==> src/rtl/instr_mem_loader.sv <==
// instr_mem_loader: boot loader that streams a checksummed image into instruction memory, then releases the core
// ports: i_clk/i_rst (sync, active-high); i_byte_valid/i_byte/o_byte_ready byte handshake;
//        o_we/o_addr/o_wdata memory write port; o_core_rst_n core reset (low = held);
//        o_done sticky load success; o_err sticky load failure
module instr_mem_loader #(
  parameter int ADDR_W = 10,
  parameter logic [ADDR_W-1:0] BASE_ADDR = '0
)(
  input  logic              i_clk,
  input  logic              i_rst,
  input  logic              i_byte_valid,
  input  logic [7:0]        i_byte,
  output logic              o_byte_ready,
  output logic              o_we,
  output logic [ADDR_W-1:0] o_addr,
  output logic [31:0]       o_wdata,
  output logic              o_core_rst_n,
  output logic              o_done,
  output logic              o_err
);
  typedef enum logic [2:0] {HDR0, HDR1, DATA, CSUM, DONE, ERR} state_t;
  localparam logic [16:0] CAP = 17'(1) << ADDR_W;
  state_t state;
  logic [15:0] n;
  logic [16:0] wcnt;
  logic [1:0] bidx;
  logic [7:0] csum;
  logic [23:0] shift;
  logic xfer;
  logic [15:0] n_full;
  assign xfer = i_byte_valid && o_byte_ready;
  assign n_full = {n[15:8], i_byte};
  always_ff @(posedge i_clk) begin
    if (i_rst) begin
      state <= HDR0;
      n <= '0;
      wcnt <= '0;
      bidx <= '0;
      csum <= '0;
      shift <= '0;
      o_byte_ready <= 1'b0;
      o_we <= 1'b0;
      o_addr <= BASE_ADDR;
      o_wdata <= '0;
      o_core_rst_n <= 1'b0;
      o_done <= 1'b0;
      o_err <= 1'b0;
    end else begin
      o_we <= 1'b0;
      case (state)
        HDR0: begin
          // ready rises here the first cycle out of reset and stays up until a terminal state
          o_byte_ready <= 1'b1;
          if (xfer) begin
            n[15:8] <= i_byte;
            state <= HDR1;
          end
        end
        HDR1: if (xfer) begin
          n <= n_full;
          if ({1'b0, n_full} > CAP) begin
            state <= ERR;
            o_err <= 1'b1;
            o_byte_ready <= 1'b0;
          end else begin
            state <= (n_full == 16'd0) ? CSUM : DATA;
          end
        end
        DATA: if (xfer) begin
          shift <= {shift[15:0], i_byte};
          csum <= csum ^ i_byte;
          bidx <= bidx + 2'd1;
          if (bidx == 2'd3) begin
            o_wdata <= {shift, i_byte};
            o_addr <= BASE_ADDR + wcnt[ADDR_W-1:0];
            o_we <= 1'b1;
            wcnt <= wcnt + 17'd1;
            if (wcnt + 17'd1 == {1'b0, n}) state <= CSUM;
          end
        end
        CSUM: if (xfer) begin
          o_byte_ready <= 1'b0;
          if (i_byte == csum) begin
            state <= DONE;
            o_done <= 1'b1;
            o_core_rst_n <= 1'b1;
          end else begin
            state <= ERR;
            o_err <= 1'b1;
          end
        end
        default: ;
      endcase
    end
  end
endmodule

==> config.mk <==
export PLATFORM = ihp-sg13g2
export DESIGN_NAME = instr_mem_loader
export DESIGN_NICKNAME = d
export VERILOG_FILES = /design/src/rtl/instr_mem_loader.sv
export SDC_FILE = /design/constraint.sdc
export NUM_CORES = 1
export LEC_CHECK = 0
export ABC_AREA = 0
export BUFFER_PORTS_ARGS = -buffer_cell sg13g2_buf_2
export CAP_MARGIN = 30
export CORE_MARGIN = 35
export CORE_UTILIZATION = 60
export CTS_BUF_LIST = sg13g2_buf_4
export DETAILED_ROUTE_END_ITERATION = 16
export PLACE_DENSITY = 0.83
export SYNTH_ARGS = -nofsm -noshare
export SYNTH_HDL_FRONTEND = slang
export SYNTH_SLANG_ARGS = --single-unit
==> constraint.sdc <==
create_clock -name i_clk -period 3.55 [get_ports i_clk]
set_input_delay 0.1775 -clock i_clk [delete_from_list [all_inputs] [get_ports i_clk]]
set_output_delay 0.1775 -clock i_clk [all_outputs]
set_load 0.02 [all_outputs]
### Yosys cells after proc, flatten, opt, wreduce, memory -nomap -nowiden

Cells that the tools add are included.

* register bits after elaboration: 116
* logic and storage cells: 71
* bits of input ports: 11

* mux-type cells: 22
* bitwise operators: 4
* eq/ne operators: 14
* reduce and logical (&&, ||, !) cells: 15
* $add $sub $neg: 2
* order comparisons: 1

Operators with widths (count)
* $mux 3: 7
* $add 17x1->17 const B: 1
* $eq 17x16->1: 1
* $gt 16x11->1 const B: 1
* $logic_not 16->1: 1
* $ne 2x2->1 const B: 8
* $pmux 8 s2: 1
* $pmux 3 s4: 1
* $mux 1: 10
* $reduce_and 3->1: 3
* $eq 8x8->1: 1
* $mux 8: 1
* $xor 8x8->8: 1
* $reduce_and 7->1: 1
* $eq 3x2->1 const B: 2
* $reduce_and 5->1: 1
* $reduce_and 2->1: 2
* $reduce_and 4->1: 1
* $reduce_bool 4->1: 1
* $eq 3x1->1 const B: 1
* $logic_not 3->1: 1
* $not 1->1: 3
* $pmux 1 s3: 1
* $reduce_bool 3->1: 1
* other kinds (6): 6

### Depth between registers and ports, before layout

Gate-level depths: netlist of run 1.

* depth after elaboration: 6
* mapped depth: 9

### Least setup slack after synthesis of run 1

No wires, ideal clock.

* path type: reg2reg
* start point: register wcnt[2]
* end point: register state[0]
* data required time: 3.423 ns
* path slack: 2.182 ns
* stages on the path, launching flop included: 9
* library setup time: 0.127 ns
* data arrival time: 1.240 ns
* path through: dfrbpq_1 buf_8 nand4_1 buf_4 nor4_1 mux2_1 nor4_1 nand4_1 a22oi_1

* cells in the longest elaborated chain, start to end: 4

RTL lines
* from (decl): RTL line 25 `logic [16:0] wcnt;`
* from (signal assigned): RTL line 77 `wcnt <= wcnt + 17'd1;`
* $add 17x1->17: RTL line 78 `if (wcnt + 17'd1 == {1'b0, n}) state <= CSUM;`
* $eq 17x16->1: RTL line 78
* $ne 2x2->1 (no line)
* $reduce_and 7->1 (no line)
* to (signal assigned): RTL line 66 `state <= (n_full == 16'd0) ? CSUM : DATA;`
* to (decl): RTL line 23 `state_t state;`

No other way between the ends.
A chain may end at the register's enable or synchronous reset.

### Worst setup path in the final report of run 1

* start point: register wcnt[0]
* end point: register state[0]

Same word-level chain as after synthesis.

==> metrics.yaml, run 1 <==
ir_drop_v: 0.00329
vias_per_cell: 5.42
dp_hpwl_um: 15000
antenna_left: 0
skew_ns: 0.00925
cts_inserted_buffers: 49
antenna_found_initial: 0
critPathCaptureType: "flip-flop"
fill_cells: 720
cp-start-kind: "flip-flop"
setup_tns_ns: 0
synth.distinct_cells: 34
max_cap_violations: 0
die_w_um: 201
yosys_warnings: 1
die_h_um: 201
synth.top_cell.area_share_pct: 54.9
synth.most_common_cell: "nand2_1"
cts_tree: "done"
regArea_um2: 5680
synth_common_cells: "nand2_1, dfrbpq_1, a21oi_1"
layout.nets: 840
overflow: 0
avgSynthCellArea_um2: 16.9
grt_max_degree: 17
drtIter0Drc: 181
p_sw_share_pct: 15.6
hold_depth: 3
violations: "fanout limit"
drv_fanout: 1
p_int_mw: 2.32
ys.flop_type: "dfrbpq_1"
worst_setup_hold_path_clk_slew_ns: 0.04
maxSlewHeadroom_pct: 82.1
timing.final.crit_period_ns: 1.79
switchingPower_mw: 0.430
p_clk_share_pct: 31.9
die_area_um2: 40500
hp-start: "i_byte[3]"
diodes: 0
p_leak_nw: 315
cts_buffer_depth: 3
cts-resized-gates: 0
multi_input_area_um2: 4090
crit_arrival_ns: 2.03
min_path_type: "in -> reg"
grt_pass1_vias: 4697
rr_startpoint: "wcnt[0]"
port_buffers: 57
layout-drive-gt1-share_pct: 13.6
p_seq_share_pct: 65.0
worstPathRequired_ns: 3.79
worst_pin_slew_ns: 0.450
clk-insertion-delay-late_ns: 0.37
path_max_fanout: 7
htree_levels: 5
utilization_pct: 75.0
final_max_slew_viol_count: 0
vias: 4546
rows: 33
synth_cells: 612
grt_pass1_wl_um: 30400
power_frac_comb_pct: 3.1
timing.fmax_mhz: 558
pwr_density_cell_nw_per_um2: 224
tapCellCount: 0
synth_area_leaders: "dfrbpq_1, nand2_1, a21oi_1"
gp_congestion: 0.520
wl_metal4_um: 522
fp.coreArea_um2: 16300
yosysSeqAreaShare_pct: 54.9
totalWireLength_um: 19300
rsz0062_at_grt: "no"
period_share_pct: 50.5
synthesis.area_um2: 10300
avgRoutedWirePerCell_um: 23.0
hold_viol_final: 0
r2r_cells: 6
ys_ff_latch: 116
post-place-ws_ns: 1.79
drc_errors: 0
syn2layout_area_growth_pct: 18.5
stdcell_area_um2: 12300
crit_type: "reg -> reg"
worstSetupStartpoint: "wcnt[0]"
grtUsageTotal_pct: 6.45
cts_root_buf: "buf_4"
pin_count: 58
status: "finished with violations"
wl_metal2_um: 10300
postPlaceCellArea_um2: 11500
first_pass_iters: 4
clock-sinks: 116
setup_slack_ns: 1.76
dr_wl_metal3_um: 8460
setup_viol_count_final: 0
initial_utilization_pct: 63.3
synth_top_cell_by_area: "dfrbpq_1"
## per-layer routing
layer / GRT usage, % / vias to the layer above / share of wire [%]
Metal1: - / 2427 / -
Metal2: 16.2 / 2028 / 53
Metal3: 10.2 / 89 / 44
Metal4: 0 / 2 / 2.7
Metal5: 0 / - / 0.036
## state kept, by name (all words and copies together) (netlist names), 2 cells and up
signal   count
wcnt        17
o_addr      10
state        3
n           16
o_wdata     32
shift       24
bidx         2
csum         8
## layout make-up
type,instances,area share (%)
Sequential cell,116,46.4
Tie cell,116,6.87
Inverter,4,0.178
Clock inverter,12,0.533
Clock buffer,49,5.80
Multi-Input combinational cell,441,33.4
Timing Repair Buffer,101,6.90
## timing repair
item,4_1_cts,5_1_grt
hold endpoints to repair,3,0
setup endpoints to repair,0,0
setup buffers,0,0
hold buffers,1,0
## worst max-delay path, cell delays in order (launching register included)
cell	delay [ns]
dfrbpq_1	0.26
nand4_1	0.42
nor4_1	0.34
mux2_1	0.23
nor4_1	0.17
nand4_1	0.15
a22oi_1	0.10
## cells in the final DEF (no fill, tap or decap), types with 4 or more instances in the layout
master / Yosys / final
a21oi_1: 89 / 89
and2_1: 4 / 4
and4_1: 4 / 4
buf_1: 28 / 43
buf_2: 11 / 57
buf_4: 2 / 49
dfrbpq_1: 116 / 116
inv_1: 4 / 16
mux2_1: 6 / 6
nand2_1: 154 / 154
nand3_1: 15 / 15
nand4_1: 5 / 5
nor2_1: 51 / 51
nor2b_1: 18 / 18
nor3_1: 4 / 4
nor4_1: 8 / 8
o21ai_1: 11 / 11
tiehi: 1 / 116
xnor2_1: 22 / 22
xor2_1: 27 / 27
## through the flow
stage	total power, mW	hold slack, ns	cells
floorplan	1.87	0.273	727
global placement	1.89	0.278	777
detailed placement	1.89	0.280	777
CTS	2.76	0.0227	839
global route	2.84	0.0249	839
finish	2.75	0.0410	839
## logic make-up after synthesis
logic type / count (synthesis) / synth area share [%]
AND/OR/NAND/NOR: 282 / 22.3
flip-flops: 116 / 54.9
AO/OA/AOI/OAI: 104 / 9.26
buffers and inverters: 54 / 5.47
XOR/XNOR: 49 / 6.87
multiplexers: 6 / 1.05
other: 1 / 0.0702
## final timing paths
path	end	slack, ns
max	state[0]	1.76
min	n[3]	0.04
max reg2reg	state[0]	1.76
min reg2reg	o_err	0.28
## power groups by stage
stage | sequential, mW | combinational, mW | clock (mW)
after floorplan | 1.80 | 0.0643 | 0
after global placement | 1.81 | 0.0802 | 0
after detailed placement | 1.81 | 0.0818 | 0
after CTS | 1.79 | 0.0829 | 0.885
after global routing | 1.79 | 0.0961 | 0.957
final | 1.79 | 0.0859 | 0.877
No activity file was read; power rests on OpenSTA's default activity.
==> run 2: changes to the inputs <==
==> constraint.sdc (replaced) <==
create_clock -name i_clk -period 1.7 [get_ports i_clk]
set_input_delay 0.085 -clock i_clk [delete_from_list [all_inputs] [get_ports i_clk]]
set_output_delay 0.085 -clock i_clk [all_outputs]
set_load 0.02 [all_outputs]
==> run 2 against run 1 <==
  * The flow still finishes with violations (fanout limit)
  * Register-to-register slack worse by 1.6 ns
  * Sequential share of layout area down 0.78 points
  * Design area up 1.7%
  * Die area unchanged
  * Largest power group unchanged
==> metrics.yaml, run 2 (same netlist as run 1, synthesis figures left out) <==
die_area_um2: 40500  # unchanged
antenna_found_initial: 0  # unchanged
worstPathRequired_ns: 1.95  # -1.84 ns
cp_slowest_stage_delay_ns: 0.25  # -0.17 ns
largest_reg_flops: 32  # unchanged
top_regs: "o_wdata: 32 flops, shift: 24 flops, wcnt: 17 flops"
maxSlewHeadroom_pct: 87.6  # +5.6 points
port_buffers: 57  # unchanged
antenna_left: 0  # unchanged
hold_viol_final: 0  # unchanged
most-common-layout-cells: "nand2_1, dfrbpq_1, tiehi, a21oi_1, buf_2"
grt_max_degree: 17  # unchanged
p_leak_nw: 304  # -3.5%
crit_family: "simple AND/OR/NAND/NOR gates"
worst_pin_slew_ns: 0.310  # -0.140 ns
status: "finished with violations"
initial_utilization_pct: 63.3  # unchanged
crit_slowest_cell: "dfrbpq_1"
cts-resized-gates: 0  # unchanged
layout-drive-gt1-share_pct: 13.7  # +0.081 points
timing.fmax_mhz: 643  # +15%
avgRoutedWirePerCell_um: 23.7  # +3.3%
setup_tns_ns: 0  # unchanged
hp-start: "i_rst"
skew_ns: 0.0118  # +0.00257 ns
diodes: 0  # unchanged
fp.coreArea_um2: 16300  # unchanged
cts_inserted_buffers: 49  # unchanged
cp-start-kind: "flip-flop"
tapCellCount: 0  # unchanged
drc_errors: 0  # unchanged
crit_arrival_ns: 1.80  # -0.23 ns
pin_count: 58  # unchanged
vias_per_cell: 5.57  # +2.9%
setup_viol_count_final: 0  # unchanged
top_register: "o_wdata"
dp_hpwl_um: 15300  # +1.7%
worstSetupStartpoint: "wcnt[3]"
timing.final.crit_period_ns: 1.55  # -0.239 ns
crit_type: "reg -> reg"
post-place-ws_ns: 0.196  # -1.59 ns
grt_pass1_wl_um: 32200  # +6.0%
rows: 33  # unchanged
drv_fanout: 1  # unchanged
syn2layout_area_growth_pct: 20.5
die_h_um: 201  # unchanged
cp_cell_sequence: "nand4_1 > buf_1 > nor4_2 > nand3_1 > nor3_2 > xnor2_1 > nor2_1"
grtUsageTotal_pct: 6.85  # +0.39 points
cts_tree: "done"
cts_buffer_depth: 3  # unchanged
critPathBufInv: 1  # +1
first_pass_iters: 4  # unchanged
ir_drop_v: 0.00542  # +65%
drtIter0Drc: 209  # +15%
clock-sinks: 116  # unchanged
path_max_fanout: 6  # -1
layout.nets: 857  # +2.0%
period_share_pct: 91.4  # +41 points
clk-insertion-delay-late_ns: 0.38  # about the same
die_w_um: 201  # unchanged
overflow: 0  # unchanged
setup_slack_ns: 0.146  # -1.61 ns
htree_levels: 5  # unchanged
critPathCaptureType: "flip-flop"
worst_setup_hold_path_clk_slew_ns: 0.04  # about the same
cts_setup_buffers: 0  # unchanged
final_max_slew_viol_count: 0  # unchanged
rr_startpoint: "wcnt[3]"
gp_congestion: 0.517  # -0.56%
violations: "fanout limit"
grt_pass1_vias: 4885  # +4.0%
layout.cells.most_common: "nand2_1"
utilization_pct: 76.3  # +1.3 points
min_path_type: "in -> reg"
totalWireLength_um: 20300  # +5.4%
max_cap_violations: 0  # unchanged
pwr_density_cell_nw_per_um2: 464  # +110%
vias: 4771  # +4.9%
rsz0062_at_grt: "no"
cts_root_buf: "buf_4"
[run 2: cell types whose count changed in the layout (fill, tap and decap cells not counted), sizes merged]
cell         before  now
dlygate4sd3       1   10
buf             149  157
[run 2: metal layers]
layer   wire length [um]  track usage, %  vias up
Metal5                48               0        -
Metal4               656          0.0328        5
Metal3              8610            10.7      117
Metal2             11000            17.4     2177
Metal1                 -               -     2472
[run 2: power breakdown]
group	internal (mW)	switching, mW
clock network	1.07	0.784
logic	0.0703	0.125
registers	3.72	0.0169
[run 2: final timing paths]
| kind | endpoint | slack [ns] | depth (start not counted) |
|---|---|---|---|
| hold / removal | o_wdata[1] | 0.26 | 3 |
| setup reg to reg | wcnt[16] | 0.15 | 7 |
| setup / recovery | wcnt[16] | 0.15 | 7 |
| hold reg to reg | o_wdata[31] | 0.30 | 2 |
[run 2: final cells by class]
| type | count | area, um2 |
|---|---|---|
| fill | 710 | 3880 |
| tie | 116 | 842 |
| timing repair buffer | 118 | 1060 |
| clock buffer | 49 | 711 |
| sequential | 116 | 5680 |
| inverter | 4 | 21.8 |
| clock inverter | 12 | 65.3 |
| multi-input combinational | 441 | 4090 |
[run 2: tightest hold or removal path: stages]
cell and delay (ns):
dlygate4sd3_1 0.35, buf_2 0.12, a21oi_1 0.05
[run 2: metrics by stage]
stage               hold slack [ns]  cell area [um2]  instances  total power [mW]
finish                        0.263            12500        856              5.78
global route                  0.242            12500        856              5.96
CTS                           0.242            12500        856              5.78
detailed placement            0.274            11500        785              3.95
global placement              0.272            11500        785              3.94
floorplan                     0.270            11200        727              3.90
[run 2: what timing repair did]
action                                  CTS  global route
endpoints found under the setup margin    0             0
endpoints found under the hold margin    30             0
hold buffers                             10             0
==> run 3: changes to the inputs <==
--- a/config.mk
+++ b/config.mk
@@ -13,6 +13,7 @@
 export CTS_BUF_LIST = sg13g2_buf_4
 export DETAILED_ROUTE_END_ITERATION = 16
 export PLACE_DENSITY = 0.83
+export RECOVER_POWER = 25
 export SYNTH_ARGS = -nofsm -noshare
 export SYNTH_HDL_FRONTEND = slang
 export SYNTH_SLANG_ARGS = --single-unit
==> run 3 against run 2 <==
  * The run still ends with fanout limit unresolved
  * Worst hold slack gained 0.0019 ns
  * Critical path depth did not move
  * Core utilization down 0.44 points
  * Count of clock-buffer cells in the layout unchanged
  * Sequential power hardly changed
  * Critical path type unchanged
  * Global-route usage unchanged
==> metrics.yaml, run 3 (same netlist as run 1, synthesis figures left out) <==
antenna_left: 0  # unchanged
max_cap_violations: 0  # unchanged
skew_ns: 0.0113  # -0.000470 ns
layout-drive-gt1-share_pct: 9.00  # -4.7 points
p_sw_share_pct: 16.0  # about the same
top_regs: "o_wdata: 32 flops, shift: 24 flops, wcnt: 17 flops"
rsz0062_at_grt: "no"
overflow: 0  # unchanged
avgRoutedWirePerCell_um: 23.7  # -0.22%
diodes: 0  # unchanged
top_register: "o_wdata"
drc_errors: 0  # unchanged
port_buffers: 57  # unchanged
antenna_found_initial: 0  # unchanged
grtUsageTotal_pct: 6.85  # unchanged
crit_type: "reg -> reg"
timing.fmax_mhz: 644  # +0.15%
crit_arrival_ns: 1.80  # about the same
power_frac_comb_pct: 3.4  # about the same
grt_pass1_wl_um: 32200  # unchanged
fp.coreArea_um2: 16300  # unchanged
status: "finished with violations"
critPathCaptureType: "flip-flop"
die_area_um2: 40500  # unchanged
cp-start-kind: "flip-flop"
clk-insertion-delay-late_ns: 0.38  # about the same
hold_viol_final: 0  # unchanged
setup_viol_count_final: 0  # unchanged
tapCellCount: 0  # unchanged
violations: "fanout limit"
cp_slowest_stage_delay_ns: 0.25  # about the same
ir_drop_v: 0.00545  # +0.55%
p_leak_nw: 302  # -0.77%
dp_hpwl_um: 15300  # unchanged
cp_cell_sequence: "nand4_1 > buf_1 > nor4_2 > nand3_1 > nor3_2 > xnor2_1 > nor2_1"
worst_setup_hold_path_clk_slew_ns: 0.04  # about the same
layout.nets: 857  # unchanged
path_max_fanout: 6  # unchanged
regToRegSetupSlack_ns: 0.15  # about the same
drv_fanout: 1  # unchanged
layout.cells.most_common: "nand2_1"
vias_per_cell: 5.58  # about the same
largest_reg_flops: 32  # unchanged
setup_tns_ns: 0  # unchanged
pwr_density_cell_nw_per_um2: 467  # +0.59%
utilization_pct: 75.8  # -0.44 points
timing.final.crit_period_ns: 1.55  # -0.00230 ns
worst_pin_slew_ns: 0.323  # +0.0132 ns
grt_pass1_vias: 4885  # unchanged
cts_buffer_depth: 3  # unchanged
totalWireLength_um: 20300  # -0.22%
die_w_um: 201  # unchanged
cts-resized-gates: 0  # unchanged
cts_tree: "done"
first_pass_iters: 4  # unchanged
grt_max_degree: 17  # unchanged
maxSlewHeadroom_pct: 87.1  # -0.53 points
gp_congestion: 0.517  # unchanged
syn2layout_area_growth_pct: 19.8
p_int_mw: 4.86  # about the same
initial_utilization_pct: 63.3  # unchanged
period_share_pct: 91.3  # -0.14 points
p_clk_share_pct: 32.1  # about the same
pin_count: 58  # unchanged
min_path_type: "in -> reg"
switchingPower_mw: 0.926  # about the same
vias: 4774  # +0.063%
die_h_um: 201  # unchanged
final_max_slew_viol_count: 0  # unchanged
cts_inserted_buffers: 49  # unchanged
rows: 33  # unchanged
crit_slowest_cell: "dfrbpq_1"
most-common-layout-cells: "nand2_1, dfrbpq_1, tiehi, a21oi_1, buf_1"
cts_root_buf: "buf_4"
drtIter0Drc: 194  # -7.2%
cts_setup_buffers: 0  # unchanged
clock-sinks: 116  # unchanged
worstPathRequired_ns: 1.95  # about the same
p_seq_share_pct: 64.6  # about the same
htree_levels: 5  # unchanged
[run 3: cell count changes in the layout (fill, tap and decap cells not counted)]
cell	delta
buf_1	+40
buf_2	-40
[run 3: final cells by class]
class | count | area, um2
Multi-Input combinational cell | 441 | 4090
Clock buffer | 49 | 711
Sequential cell | 116 | 5680
Inverter | 4 | 21.8
Timing Repair Buffer | 118 | 983
Tie cell | 116 | 842
Clock inverter | 12 | 65.3
Fill cell | 736 | 3950
[run 3: critical path: cells and delay by family, from the launching register on]
kind	cells	cell delay (ns)
and+or+nand+nor	5	0.86
xor gates and xnor gates	1	0.12
DFF	1	0.25
buffers and inverters	1	0.19
[run 3: per-stage QoR]
step | instances | hold WS, ns | cell area [um2] | total power, mW | setup slack, ns
after CTS | 856 | 0.242 | 12500 | 5.78 | 0.168
after floorplan | 727 | 0.270 | 11200 | 3.90 | 0.332
after detailed placement | 785 | 0.274 | 11500 | 3.95 | 0.196
final | 856 | 0.265 | 12400 | 5.78 | 0.148
after global routing | 856 | 0.242 | 12400 | 5.96 | 0.0303
after global placement | 785 | 0.272 | 11500 | 3.94 | 0.253
[run 3: path summary, 6_finish.rpt]
path	start	endpoint	cells after the start
worst min register to register	shift[23]	o_wdata[31]	2
worst min-delay path	i_rst	o_wdata[1]	3
worst max register to register	wcnt[3]	wcnt[16]	7
worst max-delay path	wcnt[3]	wcnt[16]	7
[run 3: routing by layer]
layer	up-vias	routed length, um	GRT usage [%]
Metal5	-	34	0
Metal4	5	857	0.0328
Metal3	134	8540	10.7
Metal2	2169	10800	17.4
Metal1	2466	-	-
[run 3: repair_timing]
| action | in CTS | in global routing |
|---|---|---|
| setup endpoints to repair | 0 | 0 |
| hold buffers | 10 | 0 |
| hold endpoints to repair | 30 | 0 |
[run 3: power groups by stage]
stage                     clock network (mW)  logic [mW]  registers [mW]
after floorplan                            0       0.134            3.77
after global placement                     0       0.170            3.77
after detailed placement                   0       0.174            3.77
after CTS                               1.86       0.189            3.73
after global routing                    2.01       0.218            3.73
final                                   1.85       0.195            3.74
